File: src/rtl/memory_sram_adapter_pkg.sv
// Shared types for the SRAM adapter: access size codes, operation codes, FSM states.
// Latency: n/a (types and a pure helper function only).
// Backpressure: n/a.
package memory_sram_adapter_pkg;

  typedef enum logic [1:0] {
    SIZE_BYTE     = 2'd0,
    SIZE_HALF     = 2'd1,
    SIZE_WORD     = 2'd2,
    SIZE_WORD_ALT = 2'd3
  } size_e;

  typedef enum logic {
    OP_READ  = 1'b0,
    OP_WRITE = 1'b1
  } op_e;

  typedef enum logic [2:0] {
    ST_IDLE        = 3'd0,
    ST_ACCESS_LOW  = 3'd1,
    ST_WAIT_LOW    = 3'd2,
    ST_ACCESS_HIGH = 3'd3,
    ST_WAIT_HIGH   = 3'd4,
    ST_DONE        = 3'd5
  } state_e;

  // Byte count for a size code; code 3 behaves as a full word.
  function automatic logic [2:0] size_bytes(input logic [1:0] size);
    case (size)
      SIZE_BYTE: size_bytes = 3'd1;
      SIZE_HALF: size_bytes = 3'd2;
      default:   size_bytes = 3'd4;
    endcase
  endfunction

endpackage

File: src/rtl/memory_lane_shifter.sv
// Byte-lane steering: byte enables and write data for both halves of a (possibly split) access, plus read alignment.
// Latency: purely combinational.
// Backpressure: none; outputs follow inputs.
module memory_lane_shifter
  import memory_sram_adapter_pkg::*;
(
  input  logic [1:0]  size_i,
  input  logic [1:0]  offset_i,
  input  logic [31:0] wdata_i,
  input  logic [31:0] rdata_lo_i,
  input  logic [31:0] rdata_hi_i,
  output logic        split_o,
  output logic [3:0]  be_lo_o,
  output logic [3:0]  be_hi_o,
  output logic [31:0] wdata_lo_o,
  output logic [31:0] wdata_hi_o,
  output logic [31:0] rdata_o
);

  logic [2:0]  nbytes;
  logic [3:0]  span;
  logic [7:0]  mask8;
  logic [63:0] wide_w;
  logic [63:0] wide_r;
  logic [31:0] rmask;

  // An 8-lane mask over two adjacent words: the low nibble is the first
  // transaction, the high nibble the spill-over into the next word.
  always_comb begin
    nbytes     = size_bytes(size_i);
    span       = {2'b00, offset_i} + {1'b0, nbytes};
    split_o    = (span > 4'd4);
    mask8      = ((8'd1 << nbytes) - 8'd1) << offset_i;
    be_lo_o    = mask8[3:0];
    be_hi_o    = mask8[7:4];
    wide_w     = {32'd0, wdata_i} << {offset_i, 3'b000};
    wdata_lo_o = wide_w[31:0];
    wdata_hi_o = wide_w[63:32];
    wide_r     = {rdata_hi_i, rdata_lo_i} >> {offset_i, 3'b000};
    case (nbytes)
      3'd1:    rmask = 32'h0000_00FF;
      3'd2:    rmask = 32'h0000_FFFF;
      default: rmask = 32'hFFFF_FFFF;
    endcase
    rdata_o = wide_r[31:0] & rmask;
  end

endmodule

File: src/rtl/memory_sram_adapter.sv
// Arbiter-to-SRAM bridge: enable/ready request in, one or two word-wide SRAM strobes out (split at word boundary).
// Latency: aligned write ready cycle 2, aligned read 2+READ_LATENCY; split adds one strobe (write) or strobe+latency (read).
// Backpressure: ready is held until enable drops; a request abandoned early still finishes its SRAM strobes silently.
module memory_sram_adapter
  import memory_sram_adapter_pkg::*;
#(
  parameter int SIZE         = 32,
  parameter int READ_LATENCY = 1
) (
  input  logic            clock,
  input  logic            reset_n,
  input  logic            memory_enable,
  input  logic            memory_operation,
  output logic            memory_ready,
  input  logic [1:0]      memory_data_size,
  input  logic [SIZE-1:0] memory_address,
  output logic [31:0]     memory_data_in,
  input  logic [31:0]     memory_data_out,
  output logic            sram_enable,
  output logic            sram_write,
  output logic [SIZE-3:0] sram_address,
  output logic [3:0]      sram_byte_enable,
  output logic [31:0]     sram_write_data,
  input  logic [31:0]     sram_read_data
);

  localparam int CW = (READ_LATENCY > 1) ? $clog2(READ_LATENCY + 1) : 1;

  state_e          state_q, state_d;
  logic            op_q, op_d;
  logic [1:0]      size_q, size_d;
  logic [SIZE-1:0] addr_q, addr_d;
  logic [31:0]     wdata_q, wdata_d;
  logic [31:0]     lo_q, lo_d;
  logic [CW-1:0]   cnt_q, cnt_d;
  logic            aborted_q, aborted_d;
  logic            ready_q, ready_d;
  logic [31:0]     data_in_q, data_in_d;
  logic            sen_q, sen_d;
  logic            swr_q, swr_d;
  logic [SIZE-3:0] saddr_q, saddr_d;
  logic [3:0]      sbe_q, sbe_d;
  logic [31:0]     swd_q, swd_d;

  logic            idle;
  logic [1:0]      sel_size;
  logic [1:0]      sel_off;
  logic [31:0]     sel_wdata;
  logic [31:0]     rd_lo;
  logic            split;
  logic [3:0]      be_lo, be_hi;
  logic [31:0]     wd_lo, wd_hi;
  logic [31:0]     rdata;
  logic            abort_now;
  logic            lat_done;

  // In IDLE the first strobe is computed from the live request so it can be
  // registered on the same edge that latches it; afterwards the latched copy is used.
  assign idle      = (state_q == ST_IDLE);
  assign sel_size  = idle ? memory_data_size     : size_q;
  assign sel_off   = idle ? memory_address[1:0]  : addr_q[1:0];
  assign sel_wdata = idle ? memory_data_out      : wdata_q;
  assign rd_lo     = (state_q == ST_WAIT_HIGH) ? lo_q : sram_read_data;
  assign abort_now = aborted_q | ~memory_enable;
  assign lat_done  = (cnt_q == CW'(READ_LATENCY));

  memory_lane_shifter u_shifter (
    .size_i     (sel_size),
    .offset_i   (sel_off),
    .wdata_i    (sel_wdata),
    .rdata_lo_i (rd_lo),
    .rdata_hi_i (sram_read_data),
    .split_o    (split),
    .be_lo_o    (be_lo),
    .be_hi_o    (be_hi),
    .wdata_lo_o (wd_lo),
    .wdata_hi_o (wd_hi),
    .rdata_o    (rdata)
  );

  // Next-state and registered-output logic; SRAM outputs default to idle (all zero) every cycle.
  always_comb begin
    state_d   = state_q;
    op_d      = op_q;
    size_d    = size_q;
    addr_d    = addr_q;
    wdata_d   = wdata_q;
    lo_d      = lo_q;
    cnt_d     = cnt_q;
    aborted_d = aborted_q | ~memory_enable;
    ready_d   = 1'b0;
    data_in_d = data_in_q;
    sen_d     = 1'b0;
    swr_d     = 1'b0;
    saddr_d   = '0;
    sbe_d     = 4'd0;
    swd_d     = 32'd0;
    case (state_q)
      ST_IDLE: begin
        aborted_d = 1'b0;
        data_in_d = 32'd0;
        if (memory_enable) begin
          op_d    = memory_operation;
          size_d  = memory_data_size;
          addr_d  = memory_address;
          wdata_d = memory_data_out;
          state_d = ST_ACCESS_LOW;
          sen_d   = 1'b1;
          swr_d   = memory_operation;
          saddr_d = memory_address[SIZE-1:2];
          sbe_d   = be_lo;
          swd_d   = (memory_operation == OP_WRITE) ? wd_lo : 32'd0;
        end
      end
      ST_ACCESS_LOW: begin
        if (op_q == OP_READ) begin
          state_d = ST_WAIT_LOW;
          cnt_d   = CW'(1);
        end else if (split) begin
          state_d = ST_ACCESS_HIGH;
          sen_d   = 1'b1;
          swr_d   = 1'b1;
          saddr_d = addr_q[SIZE-1:2] + (SIZE-2)'(1);
          sbe_d   = be_hi;
          swd_d   = wd_hi;
        end else begin
          state_d = ST_DONE;
          ready_d = ~abort_now;
        end
      end
      ST_WAIT_LOW: begin
        if (lat_done) begin
          lo_d = sram_read_data;
          if (split) begin
            state_d = ST_ACCESS_HIGH;
            sen_d   = 1'b1;
            saddr_d = addr_q[SIZE-1:2] + (SIZE-2)'(1);
            sbe_d   = be_hi;
          end else begin
            state_d   = ST_DONE;
            ready_d   = ~abort_now;
            data_in_d = rdata;
          end
        end else begin
          cnt_d = cnt_q + CW'(1);
        end
      end
      ST_ACCESS_HIGH: begin
        if (op_q == OP_READ) begin
          state_d = ST_WAIT_HIGH;
          cnt_d   = CW'(1);
        end else begin
          state_d = ST_DONE;
          ready_d = ~abort_now;
        end
      end
      ST_WAIT_HIGH: begin
        if (lat_done) begin
          state_d   = ST_DONE;
          ready_d   = ~abort_now;
          data_in_d = rdata;
        end else begin
          cnt_d = cnt_q + CW'(1);
        end
      end
      ST_DONE: begin
        if (abort_now) begin
          state_d   = ST_IDLE;
          data_in_d = 32'd0;
        end else begin
          ready_d = 1'b1;
        end
      end
      default: state_d = ST_IDLE;
    endcase
  end

  // State, latched request and output registers.
  always_ff @(posedge clock or negedge reset_n) begin
    if (!reset_n) begin
      state_q   <= ST_IDLE;
      op_q      <= 1'b0;
      size_q    <= 2'd0;
      addr_q    <= '0;
      wdata_q   <= 32'd0;
      lo_q      <= 32'd0;
      cnt_q     <= '0;
      aborted_q <= 1'b0;
      ready_q   <= 1'b0;
      data_in_q <= 32'd0;
      sen_q     <= 1'b0;
      swr_q     <= 1'b0;
      saddr_q   <= '0;
      sbe_q     <= 4'd0;
      swd_q     <= 32'd0;
    end else begin
      state_q   <= state_d;
      op_q      <= op_d;
      size_q    <= size_d;
      addr_q    <= addr_d;
      wdata_q   <= wdata_d;
      lo_q      <= lo_d;
      cnt_q     <= cnt_d;
      aborted_q <= aborted_d;
      ready_q   <= ready_d;
      data_in_q <= data_in_d;
      sen_q     <= sen_d;
      swr_q     <= swr_d;
      saddr_q   <= saddr_d;
      sbe_q     <= sbe_d;
      swd_q     <= swd_d;
    end
  end

  assign memory_ready     = ready_q;
  assign memory_data_in   = data_in_q;
  assign sram_enable      = sen_q;
  assign sram_write       = swr_q;
  assign sram_address     = saddr_q;
  assign sram_byte_enable = sbe_q;
  assign sram_write_data  = swd_q;

endmodule

File: config.mk
export PLATFORM = ihp-sg13g2
export DESIGN_NAME = memory_sram_adapter
export DESIGN_NICKNAME = d
export VERILOG_FILES = /design/src/rtl/memory_sram_adapter_pkg.sv /design/src/rtl/memory_lane_shifter.sv /design/src/rtl/memory_sram_adapter.sv
export SDC_FILE = /design/constraint.sdc
export NUM_CORES = 1
export LEC_CHECK = 0
export BUFFER_PORTS_ARGS = -buffer_cell sg13g2_buf_2
export CORE_ASPECT_RATIO = 1.2
export CORE_MARGIN = 35
export CORE_UTILIZATION = 35
export CTS_CLUSTER_SIZE = 4
export DETAILED_ROUTE_END_ITERATION = 7
export PLACE_DENSITY = 0.56
export SLEW_MARGIN = 5
export SYNTH_ARGS = -nofsm -noshare
export SYNTH_HDL_FRONTEND = slang
export SYNTH_SLANG_ARGS = --single-unit
File: constraint.sdc
create_clock -name clock -period 2.2 [get_ports clock]
set_clock_uncertainty 0.05 [all_clocks]
set_input_delay 0.66 -clock clock [delete_from_list [all_inputs] [get_ports clock]]
set_output_delay 0.66 -clock clock [all_outputs]
set_load 0.02 [all_outputs]
Word-level counts from Yosys, hierarchy flattened

Cells that the tools add are included.

$add $sub $neg: 4
Order comparisons: 1
Equality and inequality tests: 14
Shift operators: 4
Muxes and demuxes: 52
Bitwise logic cells: 4
Reductions and logical operators: 11

Operators with widths:

| kind                  | number |
|---|---|
| $mux 32               | 10 |
| $pmux 32 s2           | 2 |
| $pmux 32 s4           | 1 |
| $mux 30               | 4 |
| $pmux 30 s3           | 1 |
| $shl 32x5->64         | 1 |
| $shr 64x5->32         | 1 |
| $and 32x32->32        | 1 |
| $add 30x1->30 const B | 1 |
| $mux 3                | 6 |
| $pmux 3 s6            | 1 |
| $mux 4                | 4 |
| $mux 1                | 15 |
| $ne 2x2->1 const B    | 6 |
| $pmux 4 s3            | 1 |
| $eq 3x2->1 const B    | 3 |
| $shl 1x3->8 const A   | 1 |
| $shl 8x2->8           | 1 |
| $sub 8x1->8 const B   | 1 |
| $eq 3x1->1 const B    | 2 |
| $eq 3x3->1 const B    | 2 |
| $pmux 3 s2            | 1 |
| $reduce_and 2->1      | 3 |
| $pmux 1 s5            | 1 |
| other kinds (16)      | 20 |

Flip-flop bits (word level): 205
Output and inout bits: 101
Logic and storage cells: 105

Logic depth before layout (Yosys ltp)

Gate-level depths: netlist of run 1.

Depth in word-level cells: 10
Depth in mapped cells: 11

Hierarchy

Synthesis of run 1 repeated with hierarchy kept, for this count alone.

Cell total of the unflattened synthesis: 1061
Area, all modules: 20335.9 um2

Modules (own cells, without submodules):

| module              | instances | cells an instance | area an instance (um2) | seq. area each (um2) |
|---|---|---|---|---|
| memory_sram_adapter | 1         | 784               | 16865.3                | 10042.7 |
| memory_lane_shifter | 1         | 277               | 3470.7                 | 0.0 |

Least setup slack after synthesis of run 1

No wires, ideal clock.

Path kind: input -> register
Start point: in memory_address[0]
End point: reg data_in_q[20] (netlist: memory_data_in[20])
Arrival time: 1.487 ns
Required time: 2.025 ns
Path slack: 0.538 ns
Stages: 8
Path through: buf_1 > mux2_1 > buf_2 > buf_8 > buf_4 > mux2_1 > a22oi_1 > a21oi_1

Word-level cells in the longest chain between the ends: 6
Elaborated cells between the ends (all ways): 11
Classes of those cells: add/sub (1); order compare (1); eq/ne (1); shift (1); mux (5); bitwise (1); reduce/logical (1)

Ends and longest elaborated chain:

| item                                                                | line                       | source |
|---|---|---|
| from (decl)                                                         | memory_sram_adapter.sv:16  | `input logic [SIZE-1:0] memory_address,` |
| $mux 2 *                                                            | memory_sram_adapter.sv:61  | `assign sel_off = idle ? memory_address[1:0] : addr_q[1:0];` |
| parallel branches: the longest is 5 deep, another holds $add 2x3->4 | --                         |  |
| to (signal assigned)                                                | memory_sram_adapter.sv:206 | `data_in_q <= data_in_d;` |
| to (decl)                                                           | memory_sram_adapter.sv:38  | `logic [31:0] data_in_q, data_in_d;` |

Mark *: on every way between the ends. The select of a mux whose other input is x is not followed.
A chain may end at the register's enable or synchronous reset.

Worst setup path in the final report of run 1

Start point: reg state_q[0]
End point: reg data_in_q[21] (netlist: memory_data_in[21])

Word-level cells in the longest chain between the ends: 10
Elaborated cells between the ends (all ways): 27
Classes of those cells: add/sub (1); order compare (1); eq/ne (10); shift (1); mux (9); bitwise (1); reduce/logical (4)

Ends and longest elaborated chain:

| item                                                                 | line                       | source |
|---|---|---|
| from (decl)                                                          | memory_sram_adapter.sv:29  | `state_e state_q, state_d;` |
| from (signal assigned)                                               | memory_sram_adapter.sv:197 | `state_q <= state_d;` |
| parallel branches: the longest is 10 deep, another holds $add 2x3->4 | --                         |  |

Several ways; the timed one is not identified. The select of a mux whose other input is x is not followed.

==> results of run 1 <==
## worst register-to-register path: stages (launching register included)
cell	delay [ns]
dfrbpq_1	0.19
buf_1	0.16
or3_1	0.17
buf_1	0.20
a21oi_1	0.18
o21ai_1	0.18
buf_8	0.13
buf_8	0.08
buf_1	0.14
nor2_1	0.06
a21oi_1	0.07
## flip-flops by register name, indices dropped and copies added, names as in the netlist
signal	flops
aborted_q	1
memory_ready	1
wdata_q	32
sram_write	1
sram_address	30
addr_q	32
cnt_q	1
lo_q	32
sram_enable	1
state_q	3
sram_write_data	32
memory_data_in	32
size_q	2
op_q	1
sram_byte_enable	4
## synth_stat cells (all sizes together)
cell / instances / area share, %
a21oi: 64 / 3.0
xnor2: 30 / 2.2
buf: 89 / 4.3
and3: 4 / 0.26
nand2b: 16 / 0.75
o21ai: 111 / 5.2
and2: 6 / 0.28
dfrbpq: 205 / 52
nand4: 4 / 0.22
nor2: 54 / 2.0
nor4: 2 / 0.11
inv: 51 / 1.4
a221oi: 1 / 0.075
and4: 5 / 0.37
nor2b: 22 / 1.0
nand2: 89 / 3.3
nor3: 11 / 0.67
nand3: 18 / 0.84
or3: 3 / 0.20
a22oi: 64 / 3.6
mux2: 194 / 18
## power by group through the flow
stage | Clock, mW | Sequential (mW) | Combinational (mW)
after floorplan | 0 | 7.94 | 3.71
after global placement | 0 | 7.81 | 5.47
after detailed placement | 0 | 7.82 | 5.49
after CTS | 5.49 | 7.79 | 5.54
after global routing | 5.66 | 7.90 | 6.06
final | 5.43 | 7.78 | 5.48
## worst max path at each step
stage                                     end  slack, ns  cells after the start
6_report       memory_data_in[21]$_DFFE_PN0P_       0.48                     10
5_1_grt        memory_data_in[28]$_DFFE_PN0P_       0.28                     10
4_1_cts        memory_data_in[21]$_DFFE_PN0P_       0.46                     10
3_5_place_dp           addr_q[25]$_DFFE_PN0P_       0.21                      8
3_3_place_gp            addr_q[7]$_DFFE_PN0P_       0.21                      8
2_1_floorplan  memory_data_in[20]$_DFFE_PN0P_       0.54                      8
## routing by layer
metal   up-vias  GRT usage (%)  wire length [µm]
Metal1     4441              -                 -
Metal5        -              0                 0
Metal2     3972           15.4             23900
Metal4        0              0               753
Metal3       90           10.6             21600
## metrics by stage
step	total power [mW]	util [%]	setup slack, ns	area [µm²]	cells
after global placement	13.3	39.8	0.209	21600	1299
after floorplan	11.6	-	0.538	19400	1043
after CTS	18.8	44.8	0.465	24400	1366
final	18.7	44.8	0.476	24400	1366
after global routing	19.6	44.8	0.280	24400	1366
after detailed placement	13.3	39.8	0.208	21600	1299
## cell type report
type | count | share of cell area, %
clock buffers | 65 | 11.3
flip-flops and latches | 205 | 41.2
clock inverters | 2 | 0.0521
multi-input cells | 698 | 33.7
repair buffers | 345 | 12.6
inverters | 51 | 1.14
## cell families after synthesis
kind of cell | synth area share, %
flip-flops | 51.8
buffers and inverters | 5.77
XOR/XNOR | 2.25
multiplexers | 18.2
AO/OA/AOI/OAI | 11.9
AND/OR/NAND/NOR | 10.1
==> flow_summary_export.csv, run 1 <==
group,metric,value,unit
run_status,outcome,"completed",
sta,period_needed,1.72,ns
placement,io_buffers,202,
layout,final_cell_mix,"216 x buf_2, 205 x dfrbpq_1, 194 x mux2_1, 118 x buf_1, 111 x o21ai_1",
global_route,overflow,0,
job,cap_viol_max_count,0,
floorplan,initial_core_util,35.7,%
global_route,grt_pass1_vias,9163,
setup_path,r2r_cells,10,
synthesis,ys_warn_count,1,
layout,area_growth,25.8,%
power,switching_share,26.4,%
setup_path,cp_common_cell,"buf_1",
hold_path,holdPathEnd,"memory_data_in[16]$_DFFE_PN0P_",
placement,place_congestion,0.534,
sta,relSlewSlack,82.5,%
sta,drv_fanout,0,
synthesis,synthCells,1043,
layout,num-fill-cells,3169,
floorplan,rows,67,
synthesis,yosysSeqAreaShare,51.8,%
power,p_leak,2060,nW
layout,antenna_cells,0,
floorplan,coreArea,54300,µm²
setup_path,crit_start,"state_q[0]$_DFFE_PN0P_",
sta,rsz0062_at_grt,"false",
setup_path,cp_slowest_cell,"buf_1",
setup_path,critical_path_required,2.35,ns
setup_path,crit_family,"buffers and inverters",
sta,fin_setup_tns,0,ns
layout,final_common_cell,"buf_2",
hold_path,hold_path_class,"flop to flop",
layout,multi_input_area,8210,µm²
global_route,antenna_found_initial,0,
synthesis,synth.net_count,1145,
detailed_routing,drc,0,
power,p_sw,4.93,mW
floorplan,die_w,285,µm
clock_network,clockBufferDepth,3,
clock_network,cts_setup_buffers,0,
sta,fin_crit_sh,78.4,%
global_route,grt_max_degree,9,
setup_path,slowest_delay,0.20,ns
setup_path,critPathLaunchType,"flop",
sta,fmax,0.580,GHz
setup_path,cp.buffers_inverters,5,
clock_network,cts-htree-levels,3,
clock_network,clk_latency,0.33,ns
sta,hold_violations,0,
layout,drive_gt1_share,21.8,%
layout,final_net_count,1464,
layout,seq_area,10000,µm²
power,powerDensity,767,nW/µm²
power,clockPowerShare,29.0,%
sta,worst_slew_pin_slew,0.440,ns
power,p_int,13.8,mW
detailed_routing,drt_wl_total,46200,µm
global_route,grt_use_total,6.39,%
setup_path,worstReg2RegEnd,"memory_data_in[21]$_DFFE_PN0P_",
floorplan,die_y,328,µm
detailed_routing,wl_per_cell,33.8,µm
clock_network,cts-root-buf,"buf_8",
power,seq_power_share,41.6,%
placement,dp_hpwl,37100,µm
synthesis,syn_area_per_cell,18.6,µm²
clock_network,cts.reportedPaths.clkPinSlew,0.02,ns
setup_path,r2r-start,"state_q[0]$_DFFE_PN0P_",
clock_network,cts_tree,"built",
floorplan,ios,203,
detailed_routing,vias,8503,
power,comb_power_share,29.3,%
setup_path,path_max_fanout,8,
setup_path,rrSetupSlack,0.48,ns
synthesis,ys_types,26,
synthesis,synth-seq-cells,205,
synthesis,synth_area,19400,µm²
detailed_routing,first_iter_violations,368,
power,irDropWorstVdd,9140,µV
sta,whs,0.250,ns
detailed_routing,firstDrtPassIters,4,
detailed_routing,vias_per_cell,6.22,
global_route,grt_pass1_wl,67700,µm
setup_path,critPathCaptureType,"flop",
setup_path,arrival,1.87,ns
floorplan,die_area,93300,µm²
clock_network,numCtsBuffers,61,
clock_network,cts_resized,0,
setup_path,critical_path_class,"flop to flop",
hold_path,hp-start,"memory_data_in[16]$_DFFE_PN0P_",
hold_path,hold_depth,2,
sta,setup_violations,0,
clock_network,postCtsHoldBufs,0,
detailed_routing,ant_nets,0,
floorplan,n_tap_cell,0,
clock_network,cts.sinks,205,
sta,final_max_slew_viol_count,0,
setup_path,path_cells,"buf_1 > or3_1 > buf_1 > a21oi_1 > o21ai_1 > buf_8 > buf_8 > buf_1 > nor2_1 > a21oi_1",
Power figures use the tool's default switching activity.
==> run 2: changes to the inputs <==
Clock period 2.2 ns to 1.6 ns, I/O delays scaled along.
==> run 2 against run 1 <==
Power is 42% higher; cell area increased by 3.7%; register-to-register slack lost 0.37 ns; largest cell class unchanged; cell count increased by 3.6%; flip-flop and latch count stayed put; setup slack got worse by 0.37 ns; combinational power increased by 53%; non-clock buffer count rose by 49.
==> flow_summary_export.csv, run 2 (same netlist as run 1, synthesis figures left out) <==
group,metric,value,unit
run_status,outcome,"completed",
setup_path,critical_path_class,"flop to flop",
clock_network,clockBufferDepth,3,
sta,final_max_slew_viol_count,0,
detailed_routing,drc,0,
setup_path,critPathLaunchType,"flop",
sta,setup_violations,0,
clock_network,clk_latency,0.33,ns
setup_path,arrival,1.64,ns
power,irDropWorstVdd,53100,µV
placement,dp_slack,-0.0561,ns
floorplan,ios,203,
sta,fin_setup_tns,0,ns
global_route,grt_pass1_wl,70300,µm
hold_path,hold_path_class,"flop to flop",
sta,drv_fanout,0,
clock_network,cts_tree,"built",
floorplan,die_w,285,µm
sta,relSlewSlack,89.9,%
clock_network,numCtsBuffers,61,
detailed_routing,wl_per_cell,33.6,µm
clock_network,cts.reportedPaths.clkPinSlew,0.02,ns
layout,final_common_cell,"buf_2",
layout,drive_gt1_share,25.7,%
power,p_leak,2010,nW
detailed_routing,first_iter_violations,338,
job,cap_viol_max_count,0,
clock_network,cts-root-buf,"buf_8",
clock_network,cts-htree-levels,3,
power,powerDensity,1050,nW/µm²
clock_network,cts.sinks,205,
detailed_routing,firstDrtPassIters,5,
layout,area_growth,30.4,%
sta,worst_slew_pin_slew,0.253,ns
global_route,grt_max_degree,9,
floorplan,die_y,328,µm
setup_path,critical_path_required,1.75,ns
sta,hold_violations,0,
floorplan,n_tap_cell,0,
placement,place_congestion,0.537,
placement,dp_cells,1347,
layout,final_cell_mix,"240 x buf_2, 204 x dfrbpq_1, 194 x mux2_1, 111 x o21ai_1, 108 x buf_1",
sta,fin_ws,0.107,ns
layout,fin_util,46.5,%
global_route,grt_pass1_vias,9541,
setup_path,critPathCaptureType,"flop",
global_route,overflow,0,
layout,antenna_cells,0,
detailed_routing,ant_nets,0,
detailed_routing,vias,8820,
floorplan,coreArea,54300,µm²
sta,fmax,0.670,GHz
sta,period_needed,1.49,ns
global_route,antenna_found_initial,0,
placement,io_buffers,202,
floorplan,initial_core_util,35.7,%
floorplan,rows,67,
placement,dp_hpwl,38200,µm
floorplan,die_area,93300,µm²
setup_path,path_max_fanout,8,
sta,fin_crit_sh,93.3,%
detailed_routing,drt_wl_total,47500,µm
detailed_routing,vias_per_cell,6.23,
sta,whs,0.251,ns
global_route,grt_use_total,6.58,%
layout,final_net_count,1513,
layout,fin_cells,1415,
## run 2: cell count changes in the layout (fill, tap and decap cells not counted), moves of 10 or more
cell | previous run | this run
buf_8 | 16 | 40
buf_1 | 118 | 108
buf_4 | 3 | 14
buf_2 | 216 | 240
## run 2: routing by layer
layer / wire length, µm / up-vias / global-route usage (%) / share of wire (%)
Metal1: - / 4540 / - / -
Metal2: 24400 / 4141 / 15.3 / 51
Metal3: 22400 / 133 / 11.3 / 47
Metal4: 648 / 6 / 0.0498 / 1.4
Metal5: 14 / - / 0 / 0.029
## run 2: cell type report
class / instances / area [µm²]
fillers: 3198 / 29100
clock buffers: 65 / 2750
repair buffers: 394 / 3940
flip-flops and latches: 205 / 10000
inverters: 51 / 278
multi-input cells: 698 / 8230
clock inverters: 2 / 12.7
## run 2: worst max-delay path: stages, from the launching register on
cell	delay, ns
dfrbpq_1	0.20
or3_2	0.25
mux2_1	0.19
buf_8	0.11
buf_1	0.16
mux2_1	0.21
a22oi_1	0.12
a21oi_1	0.09
## run 2: what timing repair did
item / 4_1_cts / 5_1_grt
gates resized for setup: 2 / 10
pin swaps: 0 / 2
setup buffers: 0 / 1
endpoints found under the setup margin: 4 / 29
hold buffers: 0 / 0
## run 2: per-stage QoR
stage	total power, mW	instance area [µm²]
CTS	26.7	25200
finish	26.6	25300
global placement	19.0	22400
global route	27.8	25300
detailed placement	19.1	22500
floorplan	16.0	19400
## run 2: power breakdown
part           switching (mW)  internal, mW
combinational            4.20          4.20
clock                    2.05          5.45
sequential              0.759          9.92
total                    7.01          19.6
## run 2: worst paths after layout
check / from / end / slack (ns) / depth (start not counted)
max in group asynchronous: reset_n / sram_address[17]$_DFF_PN0_ / 0.44 / 6
worst max-delay path: state_q[1]$_DFFE_PN0P_ / memory_data_in[3]$_DFFE_PN0P_ / 0.11 / 7
min in group asynchronous: reset_n / state_q[2]$_DFFE_PN0P_ / 0.45 / 1
worst max register to register: state_q[1]$_DFFE_PN0P_ / memory_data_in[3]$_DFFE_PN0P_ / 0.11 / 7
worst min register to register: memory_data_in[17]$_DFFE_PN0P_ / memory_data_in[17]$_DFFE_PN0P_ / 0.25 / 2
worst min-delay path: memory_data_in[17]$_DFFE_PN0P_ / memory_data_in[17]$_DFFE_PN0P_ / 0.25 / 2
